--- src/rtl/cam_capture_ctrl_pkg.sv ---
// Shared types and default constants for the camera capture controller.
// State encodings are fixed: IDLE=0, ARM=1, CAPTURE=2.
package cam_capture_ctrl_pkg;

   localparam int unsigned PIX_W      = 16;
   localparam int unsigned DEF_WIN_W  = 160;
   localparam int unsigned DEF_WIN_H  = 120;
   localparam int unsigned DEF_ADDR_W = 15;
   localparam int unsigned DEF_CNT_W  = 11;

   typedef enum logic [1:0] {
      IDLE    = 2'd0,
      ARM     = 2'd1,
      CAPTURE = 2'd2
   } cap_state_e;

endpackage : cam_capture_ctrl_pkg

--- src/rtl/cam_win_counter.sv ---
// Camera-frame x/y position counters and crop-window qualifier.
// CAM_DECIMATE_EN: only even-x/even-y pixels qualify; window spans 2*WIN_W x 2*WIN_H.
module cam_win_counter
   import cam_capture_ctrl_pkg::*;
#(
   parameter int unsigned WIN_W = DEF_WIN_W,
   parameter int unsigned WIN_H = DEF_WIN_H,
   parameter int unsigned CNT_W = DEF_CNT_W
) (
   input  logic             clk,
   input  logic             rst,
   input  logic             clr,
   input  logic             new_pixel,
   input  logic             end_line,
   input  logic [CNT_W-1:0] x_off,
   input  logic [CNT_W-1:0] y_off,
   output logic             in_win_c
);

   localparam int unsigned CMP_W = CNT_W + 1;
`ifdef CAM_DECIMATE_EN
   localparam int unsigned SPAN_X = 2 * WIN_W;
   localparam int unsigned SPAN_Y = 2 * WIN_H;
`else
   localparam int unsigned SPAN_X = WIN_W;
   localparam int unsigned SPAN_Y = WIN_H;
`endif
   localparam logic [CNT_W-1:0] CNT_MAX = '1;

   logic [CNT_W-1:0] x_q, x_d;
   logic [CNT_W-1:0] y_q, y_d;
   logic             cand_c;
   logic             in_x_c;
   logic             in_y_c;

   // Saturating position counters; end_line overrides a same-cycle pixel increment
   always_comb begin
      x_d = x_q;
      y_d = y_q;
      if (clr) begin
         x_d = '0;
         y_d = '0;
      end else if (end_line) begin
         x_d = '0;
         if (y_q != CNT_MAX) y_d = y_q + CNT_W'(1);
      end else if (new_pixel) begin
         if (x_q != CNT_MAX) x_d = x_q + CNT_W'(1);
      end
   end

   always_ff @(posedge clk or negedge rst) begin
      if (!rst) begin
         x_q <= '0;
         y_q <= '0;
      end else begin
         x_q <= x_d;
         y_q <= y_d;
      end
   end

   // One extra bit keeps offset + span from wrapping
   always_comb begin
`ifdef CAM_DECIMATE_EN
      cand_c = ~x_q[0] & ~y_q[0];
`else
      cand_c = 1'b1;
`endif
      in_x_c = ({1'b0, x_q} >= {1'b0, x_off}) &&
               ({1'b0, x_q} <  ({1'b0, x_off} + CMP_W'(SPAN_X)));
      in_y_c = ({1'b0, y_q} >= {1'b0, y_off}) &&
               ({1'b0, y_q} <  ({1'b0, y_off} + CMP_W'(SPAN_Y)));
      in_win_c = cand_c & in_x_c & in_y_c;
   end

endmodule : cam_win_counter

--- src/rtl/cam_capture_ctrl.sv ---
// Frame-aligned windowed capture of the camera pixel stream into linear frame-buffer writes.
// Optional CAM_DECIMATE_EN (in cam_win_counter) selects 2:1 decimation in both axes.
module cam_capture_ctrl
   import cam_capture_ctrl_pkg::*;
#(
   parameter int unsigned WIN_W  = DEF_WIN_W,
   parameter int unsigned WIN_H  = DEF_WIN_H,
   parameter int unsigned ADDR_W = DEF_ADDR_W,
   parameter int unsigned CNT_W  = DEF_CNT_W
) (
   input  logic              clk,
   input  logic              rst,
   input  logic              start,
   input  logic              continuous,
   input  logic              abort,
   input  logic [CNT_W-1:0]  x_off,
   input  logic [CNT_W-1:0]  y_off,
   input  logic              end_frame,
   input  logic              end_line,
   input  logic              new_pixel,
   input  logic [PIX_W-1:0]  pixel,
   output logic              fb_we,
   output logic [ADDR_W-1:0] fb_addr,
   output logic [PIX_W-1:0]  fb_data,
   output logic              busy,
   output logic              frame_done,
   output logic              short_frame,
   output logic [7:0]        frame_cnt
);

   localparam int unsigned    FRAME_PIX = WIN_W * WIN_H;
   localparam int unsigned    PTR_W     = ADDR_W + 1;
   localparam logic [PTR_W-1:0] PTR_FULL = PTR_W'(FRAME_PIX);

   cap_state_e        state_q, state_d;
   logic              cont_q, cont_d;
   logic [CNT_W-1:0]  x_off_q, x_off_d;
   logic [CNT_W-1:0]  y_off_q, y_off_d;
   logic [PTR_W-1:0]  wr_ptr_q, wr_ptr_d;
   logic              fb_we_q, fb_we_d;
   logic [ADDR_W-1:0] fb_addr_q, fb_addr_d;
   logic [PIX_W-1:0]  fb_data_q, fb_data_d;
   logic              busy_q, busy_d;
   logic              frame_done_q, frame_done_d;
   logic              short_frame_q, short_frame_d;
   logic [7:0]        frame_cnt_q, frame_cnt_d;

   logic              in_win_c;
   logic              cnt_clr_c;
   logic              wr_c;
   logic [PTR_W-1:0]  ptr_after_c;

   assign cnt_clr_c = (state_q != CAPTURE) | abort | end_frame;

   cam_win_counter #(
      .WIN_W (WIN_W),
      .WIN_H (WIN_H),
      .CNT_W (CNT_W)
   ) u_win (
      .clk       (clk),
      .rst       (rst),
      .clr       (cnt_clr_c),
      .new_pixel (new_pixel),
      .end_line  (end_line),
      .x_off     (x_off_q),
      .y_off     (y_off_q),
      .in_win_c  (in_win_c)
   );

   // Next-state, write issue and frame bookkeeping
   always_comb begin
      state_d       = state_q;
      cont_d        = cont_q;
      x_off_d       = x_off_q;
      y_off_d       = y_off_q;
      wr_ptr_d      = wr_ptr_q;
      fb_we_d       = 1'b0;
      fb_addr_d     = fb_addr_q;
      fb_data_d     = fb_data_q;
      frame_done_d  = 1'b0;
      short_frame_d = short_frame_q;
      frame_cnt_d   = frame_cnt_q;

      // The pixel is handled before any line/frame update in the same cycle
      wr_c = (state_q == CAPTURE) && !abort && new_pixel && in_win_c &&
             (wr_ptr_q < PTR_FULL);
      ptr_after_c = wr_c ? (wr_ptr_q + PTR_W'(1)) : wr_ptr_q;
      if (wr_c) begin
         fb_we_d   = 1'b1;
         fb_addr_d = ADDR_W'(wr_ptr_q);
         fb_data_d = pixel;
         wr_ptr_d  = ptr_after_c;
      end

      unique case (state_q)
         IDLE: begin
            if (start && !abort) begin
               state_d       = ARM;
               cont_d        = continuous;
               x_off_d       = x_off;
               y_off_d       = y_off;
               short_frame_d = 1'b0;
               frame_cnt_d   = 8'd0;
               wr_ptr_d      = '0;
            end
         end
         ARM: begin
            wr_ptr_d = '0;
            if (abort)          state_d = IDLE;
            else if (end_frame) state_d = CAPTURE;
         end
         CAPTURE: begin
            if (abort) begin
               state_d  = IDLE;
               wr_ptr_d = '0;
            end else if (end_frame) begin
               frame_done_d  = 1'b1;
               frame_cnt_d   = frame_cnt_q + 8'd1;
               short_frame_d = short_frame_q | (ptr_after_c != PTR_FULL);
               wr_ptr_d      = '0;
               state_d       = cont_q ? CAPTURE : IDLE;
            end
         end
         default: state_d = IDLE;
      endcase

      busy_d = (state_d != IDLE);
   end

   always_ff @(posedge clk or negedge rst) begin
      if (!rst) begin
         state_q       <= IDLE;
         cont_q        <= 1'b0;
         x_off_q       <= '0;
         y_off_q       <= '0;
         wr_ptr_q      <= '0;
         fb_we_q       <= 1'b0;
         fb_addr_q     <= '0;
         fb_data_q     <= '0;
         busy_q        <= 1'b0;
         frame_done_q  <= 1'b0;
         short_frame_q <= 1'b0;
         frame_cnt_q   <= 8'd0;
      end else begin
         state_q       <= state_d;
         cont_q        <= cont_d;
         x_off_q       <= x_off_d;
         y_off_q       <= y_off_d;
         wr_ptr_q      <= wr_ptr_d;
         fb_we_q       <= fb_we_d;
         fb_addr_q     <= fb_addr_d;
         fb_data_q     <= fb_data_d;
         busy_q        <= busy_d;
         frame_done_q  <= frame_done_d;
         short_frame_q <= short_frame_d;
         frame_cnt_q   <= frame_cnt_d;
      end
   end

   assign fb_we       = fb_we_q;
   assign fb_addr     = fb_addr_q;
   assign fb_data     = fb_data_q;
   assign busy        = busy_q;
   assign frame_done  = frame_done_q;
   assign short_frame = short_frame_q;
   assign frame_cnt   = frame_cnt_q;

endmodule : cam_capture_ctrl
--- config.mk ---
export PLATFORM = ihp-sg13g2
export DESIGN_NAME = cam_capture_ctrl
export DESIGN_NICKNAME = d
export VERILOG_FILES = /design/src/rtl/cam_capture_ctrl_pkg.sv /design/src/rtl/cam_win_counter.sv /design/src/rtl/cam_capture_ctrl.sv
export SDC_FILE = /design/constraint.sdc
export NUM_CORES = 1
export LEC_CHECK = 0
export BUFFER_PORTS_ARGS = -buffer_cell sg13g2_buf_4
export CAP_MARGIN = 10
export CORE_MARGIN = 20
export CORE_UTILIZATION = 62
export DETAILED_ROUTE_END_ITERATION = 16
export HOLD_SLACK_MARGIN = 0.02
export PLACE_DENSITY = 0.86
export SLEW_MARGIN = 30
export SYNTH_ARGS = -nofsm -noshare
export SYNTH_HDL_FRONTEND = slang
export SYNTH_HIERARCHICAL = 1
export SYNTH_SLANG_ARGS = --single-unit
--- constraint.sdc ---
create_clock -name clk -period 6 [get_ports clk]
set_input_delay 0.3 -clock clk [delete_from_list [all_inputs] [get_ports clk]]
set_output_delay 0.3 -clock clk [all_outputs]
set_load 0.02 [all_outputs]
==> flow_summary.html, run 1 <==
<table>
<tr><th>Metric</th><th>Value</th></tr>
<tr><th colspan="2">Power and ir drop</th></tr>
<tr><td>Clock power share</td><td>0.240</td></tr>
<tr><td>Total power per unit cell area</td><td>approximately 130 nW/um^2</td></tr>
<tr><td>Int Pwr</td><td>about 1.3 mW</td></tr>
<tr><td>Worst supply voltage drop on vdd</td><td>roughly 0.0024 V</td></tr>
<tr><td>Combinational Power Share</td><td>0.105</td></tr>
<tr><td>Switching power</td><td>about 280 uW</td></tr>
<tr><td>Sequential share of power</td><td>0.656</td></tr>
<tr><td>Leakage</td><td>a little over 300 nW</td></tr>
<tr><td>Switching part of the total</td><td>0.1806</td></tr>
<tr><th colspan="2">Timing</th></tr>
<tr><td>Final critical path time including I/O delays and setup</td><td>approximately 3 ns</td></tr>
<tr><td>Worst Max-Slew Pin Slew</td><td>between 0.4 and 0.5 ns</td></tr>
<tr><td>Summed negative setup slack over all endpoints</td><td>0 ns</td></tr>
<tr><td>Tightest slew margin relative to the limit</td><td>0.8197</td></tr>
<tr><td>Final setup vio count</td><td>0</td></tr>
<tr><td>RSZ-0062 raised after global routing</td><td>no</td></tr>
<tr><td>Final Hold Viols</td><td>0</td></tr>
<tr><td>Worst Hold Slack</td><td>around 0.14 ns</td></tr>
<tr><td>Smallest setup slack after layout</td><td>3.032 ns</td></tr>
<tr><td>Number of max-fanout violations in the final report</td><td>1</td></tr>
<tr><td>Post-Route Skew</td><td>between 0.004 and 0.005 ns</td></tr>
<tr><td>Final count of pins violating max slew</td><td>0</td></tr>
<tr><td>Share of the clock period used by the worst path after layout</td><td>0.4947</td></tr>
<tr><td>Highest achievable clock rate</td><td>between 300 and 400 MHz</td></tr>
<tr><th colspan="2">Logic synthesis</th></tr>
<tr><td>Library cells used by synthesis</td><td>37</td></tr>
<tr><td>Dominant combinational cell family by area after synthesis</td><td>simple AND/OR/NAND/NOR gates</td></tr>
<tr><td>Flops &amp; latches, synth</td><td>around 110</td></tr>
<tr><td>Area fraction of the dominant cell type after synthesis</td><td>0.5169</td></tr>
<tr><td>Cells taking the most area after synthesis</td><td>sg13g2_dfrbpq_1, sg13g2_mux2_1, sg13g2_nor2_1</td></tr>
<tr><td>Xor/xnor cell area share of the yosys netlist</td><td>0.05057</td></tr>
<tr><td>Part of the Yosys area used for sequential elements</td><td>0.5169</td></tr>
<tr><td>Count of warnings emitted by yosys</td><td>4</td></tr>
<tr><td>Cell area after synthesis</td><td>around 10000 sq um</td></tr>
<tr><td>Number of standard cells after synthesis</td><td>571</td></tr>
<tr><td>Syn_nets</td><td>just over 600</td></tr>
<tr><td>Dominant register cell in the synthesized netlist</td><td>sg13g2_dfrbpq_1</td></tr>
<tr><td>Syn_area_per_cell</td><td>roughly 18 sq um</td></tr>
<tr><td>Simple-gate share of the synthesized area</td><td>0.2028</td></tr>
<tr><td>Fraction of synthesized area in multiplexers</td><td>0.09392</td></tr>
<tr><td>Cell type contributing the most total cell area after synthesis</td><td>sg13g2_dfrbpq_1</td></tr>
<tr><td>Complex-gate fraction of the synthesized area</td><td>0.09389</td></tr>
<tr><th colspan="2">Critical path</th></tr>
<tr><td>Largest fanout on the critical path</td><td>8</td></tr>
<tr><td>Library cell contributing the largest single delay on the critical path</td><td>sg13g2_buf_1</td></tr>
<tr><td>Most prevalent standard cell on the critical path</td><td>sg13g2_buf_1</td></tr>
<tr><td>Setup Crit Path Kind</td><td>register to register</td></tr>
<tr><td>Worst-case reg-to-reg path depth</td><td>15</td></tr>
<tr><td>Cells along the critical path</td><td>buf_1 -&gt; or4_1 -&gt; a21o_1 -&gt; a221oi_1 -&gt; or4_1 -&gt; nor4_1 -&gt; a221oi_1 -&gt; and4_1 -&gt; and4_1 -&gt; o21ai_1 -&gt; inv_2 -&gt; buf_1 -&gt; buf_1 -&gt; buf_1 -&gt; mux2_1</td></tr>
<tr><td>Setup crit end kind</td><td>register</td></tr>
<tr><td>Number of buffer and inverter stages on the critical path</td><td>5</td></tr>
<tr><td>Sort of element at the start of the critical path</td><td>register</td></tr>
<tr><td>R2R Path Start</td><td>y_off_q[3]$_DFFE_PN0P_</td></tr>
<tr><td>Data arrival time of the critical path</td><td>3.19 ns</td></tr>
<tr><td>CP Data Required Time</td><td>roughly 6.2 ns</td></tr>
<tr><td>Worst reg2reg endpoint</td><td>fb_data[14]$_DFFE_PN0P_</td></tr>
<tr><td>Flop2flop setup slack</td><td>roughly 3.0 ns</td></tr>
<tr><td>Slowest stage delay, CP</td><td>around 0.24 ns</td></tr>
<tr><td>Cell class contributing the biggest share of worst-path delay</td><td>buffers and inverters</td></tr>
<tr><th colspan="2">CTS</th></tr>
<tr><td>CTS max path bufs</td><td>2</td></tr>
<tr><td>Insertion delay to the later sink of the worst-skew pair</td><td>0.34 ns</td></tr>
<tr><td>CTS clk-pin slew, worst paths</td><td>0.04 ns</td></tr>
<tr><td>Clock tree from TritonCTS</td><td>done</td></tr>
<tr><td>Hold Buf Count CTS</td><td>0</td></tr>
<tr><td>Resized cells post-CTS</td><td>0</td></tr>
<tr><td>TritonCTS buffer count</td><td>17</td></tr>
<tr><td>Buffers inserted during post-CTS setup optimization</td><td>0</td></tr>
<tr><td>Master cell of the clock root buffer</td><td>sg13g2_buf_4</td></tr>
<tr><td>Clock sink count</td><td>around 110</td></tr>
<tr><td>CTS H-Tree Depth</td><td>4</td></tr>
<tr><th colspan="2">Final layout</th></tr>
<tr><td>Synth-to-layout area growth</td><td>17.30%</td></tr>
<tr><td>Final standard cell count with taps included and fillers excluded</td><td>approximately 700</td></tr>
<tr><td>Non-Filler Cell Area, Final</td><td>~12000 sq um</td></tr>
<tr><td>N_diodes</td><td>0</td></tr>
<tr><td>Fraction of layout instances using a drive strength above 1</td><td>0.1631</td></tr>
<tr><td>Total number of nets in the final design</td><td>741</td></tr>
<tr><th colspan="2">Floorplan</th></tr>
<tr><td>Y dimension of the die</td><td>roughly 170 um</td></tr>
<tr><td>Number of placement rows</td><td>32</td></tr>
<tr><td>Ports placed on the boundary</td><td>just under 90</td></tr>
<tr><td>Starting density of the core</td><td>0.6554</td></tr>
<tr><td>Die width</td><td>167.3 um</td></tr>
<tr><td>Number of tap cells inserted</td><td>0</td></tr>
<tr><td>Full die area</td><td>between 20000 and 30000 sq um</td></tr>
<tr><td>Placeable core area</td><td>roughly 15000 sq um</td></tr>
<tr><th colspan="2">Place</th></tr>
<tr><td>Total instance count after detailed placement</td><td>around 680</td></tr>
<tr><td>Count of buffers inserted at the top-level ports</td><td>approximately 90</td></tr>
<tr><td>Cell Area, Placed</td><td>roughly 11000 sq um</td></tr>
<tr><td>Worst setup slack after placement</td><td>slightly above 3 ns</td></tr>
<tr><td>Placed wire-length estimate after detailed placement</td><td>between 10000 and 15000 um</td></tr>
<tr><td>Weighted congestion reported at the end of routability-driven placement</td><td>around 0.54</td></tr>
<tr><th colspan="2">Routing</th></tr>
<tr><td>Starting DRT DRC Count</td><td>365</td></tr>
<tr><td>Post-detailed-route DRC marker count</td><td>0</td></tr>
<tr><td>Routed WL per cell</td><td>26.33 um</td></tr>
<tr><td>Average vias per placed instance</td><td>between 6 and 7</td></tr>
<tr><td>Antenna-violating nets left</td><td>0</td></tr>
<tr><td>Vias</td><td>between 4000 and 5000</td></tr>
<tr><td>Detailed Route WL</td><td>~18000 um</td></tr>
<tr><td>Count of TritonRoute iterations in the first routing pass</td><td>4</td></tr>
<tr><th colspan="2">Global routing</th></tr>
<tr><td>GRT Util Overall</td><td>0.09021</td></tr>
<tr><td>Global-route track usage on Metal4</td><td>0.001119</td></tr>
<tr><td>GR Util Metal3</td><td>0.1298</td></tr>
<tr><td>Busiest layer in global routing</td><td>Metal2</td></tr>
<tr><td>Metal2 global-route usage</td><td>0.2436</td></tr>
<tr><td>Global route total overflow</td><td>0</td></tr>
<tr><td>Initial antenna violation count</td><td>0</td></tr>
<tr><td>Maximum number of pins on one net before global-route repair</td><td>17</td></tr>
<tr><td>First-pass GRT wire length</td><td>just under 30000 um</td></tr>
<tr><td>Via count of the first global-routing pass</td><td>4559</td></tr>
<tr><th colspan="2">Hold path</th></tr>
<tr><td>Hold-critical path endpoint</td><td>state_q[0]$_DFF_PN0_</td></tr>
<tr><td>Number of cells traversed by the worst hold path</td><td>2</td></tr>
<tr><td>Source of the worst hold timing path</td><td>abort</td></tr>
<tr><td>Class of the tightest hold or removal check</td><td>input port to register</td></tr>
<tr><th colspan="2">Flow run</th></tr>
<tr><td>Max-cap violations</td><td>0</td></tr>
<tr><th colspan="2">Outcome</th></tr>
<tr><td>Run status</td><td>finished with violations</td></tr>
<tr><td>Violated checks</td><td>max-fanout violations</td></tr>
</table>
==> per-layer routing <==
layer	part of all wire	wire, um	up-vias
Metal2	0.55	10050	2139
Metal5	0.0014	25	-
Metal4	0.040	727	4
Metal1	-	-	2318
Metal3	0.41	7607	160
==> registers in the layout, summed over array words and instances (netlist names), 2 cells and up <==
name       cells
fb_data       16
state_q        2
y_off_q       11
u_win/y_q     11
u_win/x_q     11
wr_ptr_q      16
fb_addr       15
x_off_q       11
frame_cnt      8
==> Yosys cell counts, types with 13 or more instances <==
cell               n
sg13g2_dfrbpq_1  106
sg13g2_nor2_1     66
sg13g2_mux2_1     52
sg13g2_o21ai_1    48
sg13g2_inv_1      36
sg13g2_nand2_1    31
sg13g2_a21oi_1    29
sg13g2_nand3_1    28
sg13g2_xnor2_1    24
sg13g2_nor3_1     15
sg13g2_nor2b_1    14
sg13g2_nand2b_1   13
==> power by group through the flow <==
| stage | Combinational [mW] | Sequential [mW] | Clock (mW) |
|---|---|---|---|
| 2_1_floorplan | 0.113 | 1.03 | 0 |
| 3_3_place_gp | 0.152 | 1.03 | 0 |
| 3_5_place_dp | 0.159 | 1.03 | 0 |
| 4_1_cts | 0.162 | 1.02 | 0.378 |
| 5_1_grt | 0.180 | 1.03 | 0.402 |
| 6_report | 0.164 | 1.02 | 0.374 |
==> layout make-up <==
| cell class | instances | area, sq um |
|---|---|---|
| Clock inverter | 6 | 32.66 |
| Inverter | 37 | 203.2 |
| Timing Repair Buffer | 123 | 1531 |
| Clock buffer | 17 | 391.9 |
| Sequential cell | 106 | 5193 |
| Fill cell | 615 | 3544 |
| Multi-Input combinational cell | 410 | 4433 |
==> how the worst max path moves through the flow <==
stage | start | endpoint | slack [ns] | cells past startpoint
6_report | y_off_q[3]$_DFFE_PN0P_ | fb_data[14]$_DFFE_PN0P_ | 3.03 | 15
5_1_grt | y_off_q[3]$_DFFE_PN0P_ | fb_data[10]$_DFFE_PN0P_ | 2.80 | 15
4_1_cts | y_off_q[3]$_DFFE_PN0P_ | fb_data[14]$_DFFE_PN0P_ | 3.03 | 15
3_5_place_dp | y_off_q[3]$_DFFE_PN0P_ | fb_data[9]$_DFFE_PN0P_ | 3.10 | 15
3_3_place_gp | y_off_q[3]$_DFFE_PN0P_ | fb_data[10]$_DFFE_PN0P_ | 3.29 | 15
2_1_floorplan | y_off_q[3]$_DFFE_PN0P_ | short_frame$_DFFE_PN0P_ | 3.96 | 13
==> stage by stage <==
| step | power [mW] | utilization |
|---|---|---|
| detailed placement | 1.193 | 0.7411 |
| global placement | 1.186 | 0.7411 |
| floorplan | 1.144 | - |
| CTS | 1.564 | 0.7688 |
| global route | 1.610 | 0.7688 |
| finish | 1.562 | 0.7688 |
==> cells in the final DEF, fill, tap and decap left out <==
cell type and count:
sg13g2_nand4_1 11, sg13g2_and2_1 9, sg13g2_and4_1 3, sg13g2_a21o_1 3
sg13g2_xor2_1 11, sg13g2_o21ai_1 48, sg13g2_a21oi_2 1, sg13g2_buf_4 89
sg13g2_nor4_1 8, sg13g2_nor2_2 3, sg13g2_or4_1 2, sg13g2_or4_2 1
sg13g2_nand3b_1 3, sg13g2_nor3_2 1, sg13g2_inv_1 42, sg13g2_mux2_1 52
sg13g2_nand2_1 31, sg13g2_a21oi_1 29, sg13g2_xnor2_1 24, sg13g2_nor3_1 15
sg13g2_nor2b_1 14, sg13g2_and3_1 9, sg13g2_buf_8 16, sg13g2_nor2_1 66
sg13g2_nand3_1 28, sg13g2_nor4_2 1, sg13g2_or2_1 5, sg13g2_or3_1 3
sg13g2_dfrbpq_1 106, sg13g2_nand2b_1 13, sg13g2_or3_2 1, sg13g2_inv_2 1
sg13g2_a221oi_1 8, sg13g2_a22oi_1 7, sg13g2_buf_1 35
==> logic make-up after synthesis <==
group	after synthesis
AOI/OAI and AO/OA	96
xor gates and xnor gates	35
buffers and inverters	55
DFF	106
muxes	52
and+or+nand+nor	227
Power figures use the tool's default switching activity.
==> run 2, diff against run 1 <==
CORE_UTILIZATION = 52   (was 62)
PLACE_DENSITY = 0.76   (was 0.86)
clock period = 2.6 ns   (was 6 ns; I/O delays follow)
==> run 2 against run 1 <==
- critical path type unchanged
- critical endpoint is now fb_data[13]$_DFFE_PN0P_
- the run still ends with max-fanout violations unresolved
- sequential power rose by 130%
- utilization fell by 9.7 points
- global-route usage fell by 0.82 points
- clock skew rose by 0.011 ns
- clock-buffer cell count did not move
- setup slack got worse by 2.9 ns
- non-clock buffer count rose by 36
- power rose to 2.7 times the previous value
- critical path depth fell by 1
- sequential cell count did not move
- highest routed layer is now Metal4
==> flow_summary.html, run 2 (synthesized netlist as in run 1, its figures left out) <==
<table>
<tr><th>Metric</th><th>Value</th></tr>
<tr><th colspan="2">Timing</th></tr>
<tr><td>Final Hold Viols</td><td>0 (unchanged)</td></tr>
<tr><td>Final setup vio count</td><td>0 (unchanged)</td></tr>
<tr><td>Summed negative setup slack over all endpoints</td><td>0 ns (unchanged)</td></tr>
<tr><td>Worst Hold Slack</td><td>0.02090 ns (-0.1213 ns)</td></tr>
<tr><td>Share of the clock period used by the worst path after layout</td><td>0.9470 (+0.4522)</td></tr>
<tr><td>Smallest setup slack after layout</td><td>0.1379 ns (-2.894 ns)</td></tr>
<tr><td>Highest achievable clock rate</td><td>406.2 MHz (+21%)</td></tr>
<tr><td>Final critical path time including I/O delays and setup</td><td>2.462 ns (-0.5063 ns)</td></tr>
<tr><td>Worst Max-Slew Pin Slew</td><td>0.4577 ns (+0.005617 ns)</td></tr>
<tr><td>Number of max-fanout violations in the final report</td><td>1 (unchanged)</td></tr>
<tr><td>Tightest slew margin relative to the limit</td><td>0.8175 (-0.002240)</td></tr>
<tr><td>Post-Route Skew</td><td>0.01548 ns (+0.01118 ns)</td></tr>
<tr><td>Final count of pins violating max slew</td><td>0 (unchanged)</td></tr>
<tr><th colspan="2">Floorplan</th></tr>
<tr><td>Number of placement rows</td><td>36 (+13%)</td></tr>
<tr><td>Ports placed on the boundary</td><td>89 (unchanged)</td></tr>
<tr><td>Placeable core area</td><td>18880 sq um (+23%)</td></tr>
<tr><td>Number of tap cells inserted</td><td>0 (unchanged)</td></tr>
<tr><td>Y dimension of the die</td><td>179.0 um (+7.0%)</td></tr>
<tr><td>Full die area</td><td>32040 sq um (+14%)</td></tr>
<tr><td>Die width</td><td>179.0 um (+7.0%)</td></tr>
<tr><td>Starting density of the core</td><td>0.5322 (-0.1232)</td></tr>
<tr><th colspan="2">Critical path</th></tr>
<tr><td>Worst-case reg-to-reg path depth</td><td>14 (-1)</td></tr>
<tr><td>Worst reg2reg endpoint</td><td>fb_data[13]$_DFFE_PN0P_</td></tr>
<tr><td>Number of buffer and inverter stages on the critical path</td><td>4 (-1)</td></tr>
<tr><td>Flop2flop setup slack</td><td>0.14 ns (-2.89 ns)</td></tr>
<tr><td>Slowest stage delay, CP</td><td>0.24 ns (about the same)</td></tr>
<tr><td>CP Data Required Time</td><td>2.78 ns (-3.44 ns)</td></tr>
<tr><td>Stages on worst setup path</td><td>14 (-1)</td></tr>
<tr><td>Data arrival time of the critical path</td><td>2.64 ns (-0.55 ns)</td></tr>
<tr><td>Sort of element at the start of the critical path</td><td>register</td></tr>
<tr><td>Setup crit end kind</td><td>register</td></tr>
<tr><td>Cell class contributing the biggest share of worst-path delay</td><td>compound AO/OA/AOI/OAI gates</td></tr>
<tr><td>Setup Crit Path Kind</td><td>register to register</td></tr>
<tr><td>R2R Path Start</td><td>y_off_q[4]$_DFFE_PN0P_</td></tr>
<tr><td>Library cell contributing the largest single delay on the critical path</td><td>sg13g2_dfrbpq_1</td></tr>
<tr><td>Cells along the critical path</td><td>buf_1 -&gt; o21ai_1 -&gt; a21o_1 -&gt; a221oi_1 -&gt; or4_1 -&gt; nor4_1 -&gt; a221oi_1 -&gt; and4_1 -&gt; and4_1 -&gt; o21ai_1 -&gt; inv_2 -&gt; buf_4 -&gt; buf_2 -&gt; mux2_1</td></tr>
<tr><td>Largest fanout on the critical path</td><td>8 (unchanged)</td></tr>
<tr><th colspan="2">Hold path</th></tr>
<tr><td>Source of the worst hold timing path</td><td>y_off[5]</td></tr>
<tr><td>Hold-critical path endpoint</td><td>y_off_q[5]$_DFFE_PN0P_</td></tr>
<tr><td>Class of the tightest hold or removal check</td><td>input port to register</td></tr>
<tr><td>Number of cells traversed by the worst hold path</td><td>2 (unchanged)</td></tr>
<tr><th colspan="2">Final layout</th></tr>
<tr><td>Synth-to-layout area growth</td><td>26.28%</td></tr>
<tr><td>Total number of nets in the final design</td><td>777 (+4.9%)</td></tr>
<tr><td>Fraction of layout instances using a drive strength above 1</td><td>0.1592 (-0.003906)</td></tr>
<tr><td>N_diodes</td><td>0 (unchanged)</td></tr>
<tr><td>Leading cell type in the layout, fill and taps excluded</td><td>sg13g2_dfrbpq_1</td></tr>
<tr><td>Most frequent cells in the layout</td><td>sg13g2_dfrbpq_1, sg13g2_buf_4, sg13g2_nor2_1, sg13g2_mux2_1, sg13g2_o21ai_1</td></tr>
<tr><td>Non-Filler Cell Area, Final</td><td>12690 sq um (+7.7%)</td></tr>
<tr><td>Final standard cell count with taps included and fillers excluded</td><td>735 (+5.2%)</td></tr>
<tr><th colspan="2">Place</th></tr>
<tr><td>Cell Area, Placed</td><td>11390 sq um (+0.26%)</td></tr>
<tr><td>Placed wire-length estimate after detailed placement</td><td>14130 um (+1.3%)</td></tr>
<tr><td>Count of buffers inserted at the top-level ports</td><td>88 (unchanged)</td></tr>
<tr><td>Total instance count after detailed placement</td><td>679 (+0.44%)</td></tr>
<tr><td>Weighted congestion reported at the end of routability-driven placement</td><td>0.5252 (-2.8%)</td></tr>
<tr><td>Worst setup slack after placement</td><td>0.03586 ns (-3.061 ns)</td></tr>
<tr><th colspan="2">Global routing</th></tr>
<tr><td>Maximum number of pins on one net before global-route repair</td><td>17 (unchanged)</td></tr>
<tr><td>Global route total overflow</td><td>0 (unchanged)</td></tr>
<tr><td>GRT Util Overall</td><td>0.08198 (-0.008224)</td></tr>
<tr><td>Via count of the first global-routing pass</td><td>4717 (+3.5%)</td></tr>
<tr><td>First-pass GRT wire length</td><td>30460 um (+2.3%)</td></tr>
<tr><td>Initial antenna violation count</td><td>0 (unchanged)</td></tr>
<tr><th colspan="2">CTS</th></tr>
<tr><td>Insertion delay to the later sink of the worst-skew pair</td><td>0.30 ns (-0.04 ns)</td></tr>
<tr><td>CTS clk-pin slew, worst paths</td><td>0.03 ns (about the same)</td></tr>
<tr><td>Master cell of the clock root buffer</td><td>sg13g2_buf_8</td></tr>
<tr><td>Clock sink count</td><td>106 (unchanged)</td></tr>
<tr><td>CTS H-Tree Depth</td><td>4 (unchanged)</td></tr>
<tr><td>CTS max path bufs</td><td>2 (unchanged)</td></tr>
<tr><td>Clock tree from TritonCTS</td><td>done</td></tr>
<tr><td>TritonCTS buffer count</td><td>17 (unchanged)</td></tr>
<tr><th colspan="2">Routing</th></tr>
<tr><td>Routed WL per cell</td><td>25.97 um (-1.4%)</td></tr>
<tr><td>Antenna-violating nets left</td><td>0 (unchanged)</td></tr>
<tr><td>Vias</td><td>4625 (+0.087%)</td></tr>
<tr><td>Starting DRT DRC Count</td><td>293 (-20%)</td></tr>
<tr><td>Average vias per placed instance</td><td>6.293 (-4.8%)</td></tr>
<tr><td>Post-detailed-route DRC marker count</td><td>0 (unchanged)</td></tr>
<tr><td>Length of routed wiring on Metal2</td><td>10730 um (+6.8%)</td></tr>
<tr><td>Detailed Route WL</td><td>19090 um (+3.7%)</td></tr>
<tr><td>Routed wire length on Metal3</td><td>7799 um (+2.5%)</td></tr>
<tr><td>Metal4 routed WL</td><td>560 um (-23%)</td></tr>
<tr><td>Count of TritonRoute iterations in the first routing pass</td><td>4 (unchanged)</td></tr>
<tr><th colspan="2">Power and ir drop</th></tr>
<tr><td>Total power per unit cell area</td><td>328.1 nW/um^2 (+150%)</td></tr>
<tr><td>Worst supply voltage drop on vdd</td><td>0.002856 V (+21%)</td></tr>
<tr><td>Leakage</td><td>492.1 nW (+61%)</td></tr>
<tr><th colspan="2">Flow run</th></tr>
<tr><td>Max-cap violations</td><td>0 (unchanged)</td></tr>
<tr><th colspan="2">Outcome</th></tr>
<tr><td>Run status</td><td>finished with violations</td></tr>
<tr><td>Violated checks</td><td>max-fanout violations</td></tr>
</table>
## run 2: changes by cell type in the layout (fill, tap and decap cells not counted)
| cell | before | now |
|---|---|---|
| sg13g2_buf_8 | 16 | 1 |
| sg13g2_buf_16 | 0 | 16 |
| sg13g2_dlygate4sd3_1 | 0 | 30 |
| sg13g2_buf_2 | 0 | 2 |
| sg13g2_buf_1 | 35 | 38 |
## run 2: repair_timing
item / CTS / global route
gates resized for setup: 0 / 2
hold buffers: 29 / 1
endpoints found under the setup margin: 0 / 7
endpoints found under the hold margin: 29 / 1
setup buffers: 0 / 3
## run 2: how the worst max path moves through the flow
stage	start	endpoint
finish	y_off_q[4]$_DFFE_PN0P_	fb_data[13]$_DFFE_PN0P_
global route	y_off_q[4]$_DFFE_PN0P_	fb_data[11]$_DFFE_PN0P_
CTS	y_off_q[3]$_DFFE_PN0P_	fb_data[11]$_DFFE_PN0P_
detailed placement	y_off_q[3]$_DFFE_PN0P_	fb_data[9]$_DFFE_PN0P_
global placement	y_off_q[3]$_DFFE_PN0P_	fb_data[12]$_DFFE_PN0P_
floorplan	y_off_q[3]$_DFFE_PN0P_	short_frame$_DFFE_PN0P_
## run 2: layout make-up
type / count / area, sq um
fill: 837 / 6191
sequential: 106 / 5193
multi-input combinational: 410 / 4433
timing repair buffer: 159 / 2076
clock buffer: 17 / 749.3
inverter: 37 / 203.2
clock inverter: 6 / 32.66
## run 2: metrics by stage
step,power (mW),util
floorplan,2.640,-
global placement,2.742,0.6033
detailed placement,2.757,0.6033
CTS,4.176,0.6698
global route,4.306,0.6720
finish,4.162,0.6720
## run 2: metal layers
metal   share of wire  global-route usage
Metal5              0                   0
Metal4          0.029           0.0004288
Metal2           0.56              0.2228
Metal3           0.41              0.1170
## run 2: report_power, final
group	switching, mW	internal [mW]
Sequential	0.0679	2.31
Clock	0.459	0.928
Combinational	0.196	0.202
Total	0.722	3.44
==> run 3, diff against run 2 <==
BUFFER_PORTS_ARGS = unset   (was -buffer_cell sg13g2_buf_4)
CORE_UTILIZATION = 56   (was 52)
DONT_BUFFER_PORTS = 1   (was unset)
==> run 3 against run 2 <==
- worst hold slack better by 0.022 ns
- sequential power about the same
- utilization is 1.4 points lower
- cell count down 10%
- highest routed layer is now Metal5
- combinational power fell by 7.8%
- non-clock buffer count decreased by 75
- largest cell class unchanged
- clock-buffer cell count unchanged
- via count shrank 6.8%
- critical endpoint is now fb_addr[10]$_DFFE_PN0P_
- critical path type unchanged
- the flow still finishes with violations (max-fanout violations)
==> flow_summary.html, run 3 (synthesized netlist as in run 1, its figures left out) <==
<table>
<tr><th>Metric</th><th>Value</th></tr>
<tr><th colspan="2">Floorplan</th></tr>
<tr><td>Die width</td><td>173.9 um (-2.8%)</td></tr>
<tr><td>Ports placed on the boundary</td><td>89 (unchanged)</td></tr>
<tr><td>Full die area</td><td>30260 sq um (-5.6%)</td></tr>
<tr><td>Placeable core area</td><td>17150 sq um (-9.2%)</td></tr>
<tr><td>Number of placement rows</td><td>34 (-5.6%)</td></tr>
<tr><td>Starting density of the core</td><td>0.5858 (+0.05360)</td></tr>
<tr><td>Y dimension of the die</td><td>173.9 um (-2.8%)</td></tr>
<tr><td>Number of tap cells inserted</td><td>0 (unchanged)</td></tr>
<tr><th colspan="2">Final layout</th></tr>
<tr><td>Fraction of layout instances using a drive strength above 1</td><td>0.04242 (-0.1168)</td></tr>
<tr><td>Total number of nets in the final design</td><td>702 (-9.7%)</td></tr>
<tr><td>N_diodes</td><td>0 (unchanged)</td></tr>
<tr><td>Final design utilization</td><td>0.6583 (-0.01378)</td></tr>
<tr><td>Non-Filler Cell Area, Final</td><td>11290 sq um (-11%)</td></tr>
<tr><td>Synth-to-layout area growth</td><td>12.37%</td></tr>
<tr><td>Fill cell count</td><td>800 (-4.4%)</td></tr>
<tr><td>Leading cell type in the layout, fill and taps excluded</td><td>sg13g2_dfrbpq_1</td></tr>
<tr><td>Most frequent cells in the layout</td><td>sg13g2_dfrbpq_1, sg13g2_nor2_1, sg13g2_mux2_1, sg13g2_o21ai_1, sg13g2_dlygate4sd3_1</td></tr>
<tr><th colspan="2">Critical path</th></tr>
<tr><td>Setup Crit Path Kind</td><td>register to register</td></tr>
<tr><td>Library cell contributing the largest single delay on the critical path</td><td>sg13g2_and4_1</td></tr>
<tr><td>CP Data Required Time</td><td>2.82 ns (+0.04 ns)</td></tr>
<tr><td>Worst Setup SP</td><td>x_off_q[6]$_DFFE_PN0P_</td></tr>
<tr><td>Setup crit end kind</td><td>register</td></tr>
<tr><td>Data arrival time of the critical path</td><td>2.60 ns (-0.04 ns)</td></tr>
<tr><td>Cells along the critical path</td><td>buf_1 -&gt; nand3_1 -&gt; a21oi_1 -&gt; a21oi_1 -&gt; o21ai_1 -&gt; a22oi_1 -&gt; a221oi_1 -&gt; and4_1 -&gt; and4_1 -&gt; o21ai_1 -&gt; buf_1 -&gt; buf_1 -&gt; buf_1 -&gt; mux2_1</td></tr>
<tr><td>Sort of element at the start of the critical path</td><td>register</td></tr>
<tr><td>Largest fanout on the critical path</td><td>8 (unchanged)</td></tr>
<tr><td>Most prevalent standard cell on the critical path</td><td>sg13g2_buf_1</td></tr>
<tr><td>Number of buffer and inverter stages on the critical path</td><td>4 (unchanged)</td></tr>
<tr><td>Slowest stage delay, CP</td><td>0.21 ns (-0.03 ns)</td></tr>
<tr><td>R2R Path Start</td><td>x_off_q[6]$_DFFE_PN0P_</td></tr>
<tr><td>Cell class contributing the biggest share of worst-path delay</td><td>compound AO/OA/AOI/OAI gates</td></tr>
<tr><th colspan="2">CTS</th></tr>
<tr><td>Buffers inserted during post-CTS setup optimization</td><td>0 (unchanged)</td></tr>
<tr><td>CTS clk-pin slew, worst paths</td><td>0.04 ns (about the same)</td></tr>
<tr><td>Insertion delay to the later sink of the worst-skew pair</td><td>0.34 ns (+0.04 ns)</td></tr>
<tr><td>Clock sink count</td><td>106 (unchanged)</td></tr>
<tr><td>TritonCTS buffer count</td><td>17 (unchanged)</td></tr>
<tr><td>Clock tree from TritonCTS</td><td>done</td></tr>
<tr><td>CTS H-Tree Depth</td><td>4 (unchanged)</td></tr>
<tr><td>CTS max path bufs</td><td>2 (unchanged)</td></tr>
<tr><td>Master cell of the clock root buffer</td><td>sg13g2_buf_4</td></tr>
<tr><th colspan="2">Timing</th></tr>
<tr><td>Final setup vio count</td><td>0 (unchanged)</td></tr>
<tr><td>RSZ-0062 raised after global routing</td><td>no</td></tr>
<tr><td>Tightest slew margin relative to the limit</td><td>0.8218 (+0.004369)</td></tr>
<tr><td>Post-Route Skew</td><td>0.005102 ns (-0.01037 ns)</td></tr>
<tr><td>Highest achievable clock rate</td><td>420.0 MHz (+3.4%)</td></tr>
<tr><td>Share of the clock period used by the worst path after layout</td><td>0.9157 (-0.03124)</td></tr>
<tr><td>Summed negative setup slack over all endpoints</td><td>0 ns (unchanged)</td></tr>
<tr><td>Final count of pins violating max slew</td><td>0 (unchanged)</td></tr>
<tr><td>Number of max-fanout violations in the final report</td><td>1 (unchanged)</td></tr>
<tr><td>Final Hold Viols</td><td>0 (unchanged)</td></tr>
<tr><td>Worst Max-Slew Pin Slew</td><td>0.4467 ns (-0.01096 ns)</td></tr>
<tr><td>Final critical path time including I/O delays and setup</td><td>2.381 ns (-0.08122 ns)</td></tr>
<tr><th colspan="2">Global routing</th></tr>
<tr><td>GR Util Metal3</td><td>0.1253 (+0.008268)</td></tr>
<tr><td>GRT Util Overall</td><td>0.08060 (-0.001383)</td></tr>
<tr><td>First-pass GRT wire length</td><td>28520 um (-6.4%)</td></tr>
<tr><td>Busiest layer in global routing</td><td>Metal2</td></tr>
<tr><td>Maximum number of pins on one net before global-route repair</td><td>57 (+40)</td></tr>
<tr><td>Global-route track usage on Metal4</td><td>0 (-0.0004288)</td></tr>
<tr><td>Global route total overflow</td><td>0 (unchanged)</td></tr>
<tr><td>Via count of the first global-routing pass</td><td>4261 (-9.7%)</td></tr>
<tr><td>Initial antenna violation count</td><td>0 (unchanged)</td></tr>
<tr><td>Metal2 global-route usage</td><td>0.2063 (-0.01657)</td></tr>
<tr><th colspan="2">Place</th></tr>
<tr><td>Placed wire-length estimate after detailed placement</td><td>12370 um (-12%)</td></tr>
<tr><td>Weighted congestion reported at the end of routability-driven placement</td><td>0.5725 (+9.0%)</td></tr>
<tr><td>Cell Area, Placed</td><td>9988 sq um (-12%)</td></tr>
<tr><td>Count of buffers inserted at the top-level ports</td><td>0 (-100%)</td></tr>
<tr><th colspan="2">Flow run</th></tr>
<tr><td>Max-cap violations</td><td>0 (unchanged)</td></tr>
<tr><th colspan="2">Routing</th></tr>
<tr><td>Average vias per placed instance</td><td>6.533 (+3.8%)</td></tr>
<tr><td>Detailed Route WL</td><td>18300 um (-4.2%)</td></tr>
<tr><td>Antenna-violating nets left</td><td>0 (unchanged)</td></tr>
<tr><td>Post-detailed-route DRC marker count</td><td>0 (unchanged)</td></tr>
<tr><td>Count of TritonRoute iterations in the first routing pass</td><td>4 (unchanged)</td></tr>
<tr><td>Vias</td><td>4312 (-6.8%)</td></tr>
<tr><td>Starting DRT DRC Count</td><td>307 (+4.8%)</td></tr>
<tr><td>Routed WL per cell</td><td>27.72 um (+6.7%)</td></tr>
<tr><th colspan="2">Power and ir drop</th></tr>
<tr><td>Total power per unit cell area</td><td>319.7 nW/um^2 (-2.6%)</td></tr>
<tr><td>Leakage</td><td>437.0 nW (-11%)</td></tr>
<tr><td>Worst supply voltage drop on vdd</td><td>0.003421 V (+20%)</td></tr>
<tr><th colspan="2">Hold path</th></tr>
<tr><td>Class of the tightest hold or removal check</td><td>input port to register</td></tr>
<tr><td>Source of the worst hold timing path</td><td>start</td></tr>
<tr><th colspan="2">Outcome</th></tr>
<tr><td>Run status</td><td>finished with violations</td></tr>
<tr><td>Violated checks</td><td>max-fanout violations</td></tr>
</table>
run 3: area by class of cell:
class	instances	area (sq um)	share of cell area
inverters	37	203.2	0.01800
flip-flops and latches	106	5193	0.4600
clock buffers	17	391.9	0.03472
multi-input cells	410	4433	0.3926
repair buffers	84	1036	0.09177
clock inverters	6	32.66	0.002893
run 3: per-layer routing:
layer	wire length, um	vias up
Metal5	9	-
Metal4	274	2
Metal3	8226	77
Metal2	9787	1993
Metal1	-	2240
run 3: worst reg2reg max path, stage delays in order (launching register included):
cell and delay (ns):
sg13g2_dfrbpq_1 0.20, sg13g2_buf_1 0.16, sg13g2_nand3_1 0.13, sg13g2_a21oi_1 0.19
sg13g2_a21oi_1 0.11, sg13g2_o21ai_1 0.10, sg13g2_a22oi_1 0.09, sg13g2_a221oi_1 0.12
sg13g2_and4_1 0.21, sg13g2_and4_1 0.20, sg13g2_o21ai_1 0.10, sg13g2_buf_1 0.15
sg13g2_buf_1 0.18, sg13g2_buf_1 0.18, sg13g2_mux2_1 0.16
run 3: report_power, final:
part,internal (mW),switching (mW)
Sequential,2.31,0.0687
Clock,0.472,0.397
Combinational,0.179,0.188
Total,2.96,0.653
run 3: per-stage QoR:
step / instances / power, mW / worst slack, ns / hold slack (ns)
after detailed placement: 574 / 2.684 / 0.2182 / 0.2176
after CTS: 642 / 3.621 / 0.1887 / 0.02719
final: 660 / 3.609 / 0.2191 / 0.04318
after global routing: 660 / 3.734 / 0.008079 / 0.02777
after floorplan: 571 / 2.640 / 0.5645 / 0.1987
after global placement: 574 / 2.672 / 0.3041 / 0.2070
run 3: path summary, 6_finish.rpt:
kind | depth (start not counted) | endpoint | slack (ns)
worst max-delay path | 14 | fb_addr[10]$_DFFE_PN0P_ | 0.22
worst min-delay path | 3 | busy$_DFF_PN0_ | 0.04
worst max register to register | 14 | fb_addr[10]$_DFFE_PN0P_ | 0.22
worst min register to register | 1 | wr_ptr_q[15]$_DFF_PN0_ | 0.29
max in group asynchronous | 4 | u_win/x_q[5]$_DFFE_PN0P_ | 1.53
min in group asynchronous | 2 | x_off_q[9]$_DFFE_PN0P_ | 0.47
run 3: repair_timing:
| item | in CTS | in global routing |
|---|---|---|
| setup endpoints to repair | 0 | 6 |
| endpoints found under the hold margin | 100 | 1 |
| hold buffers | 45 | 1 |
| gates resized for setup | 0 | 1 |
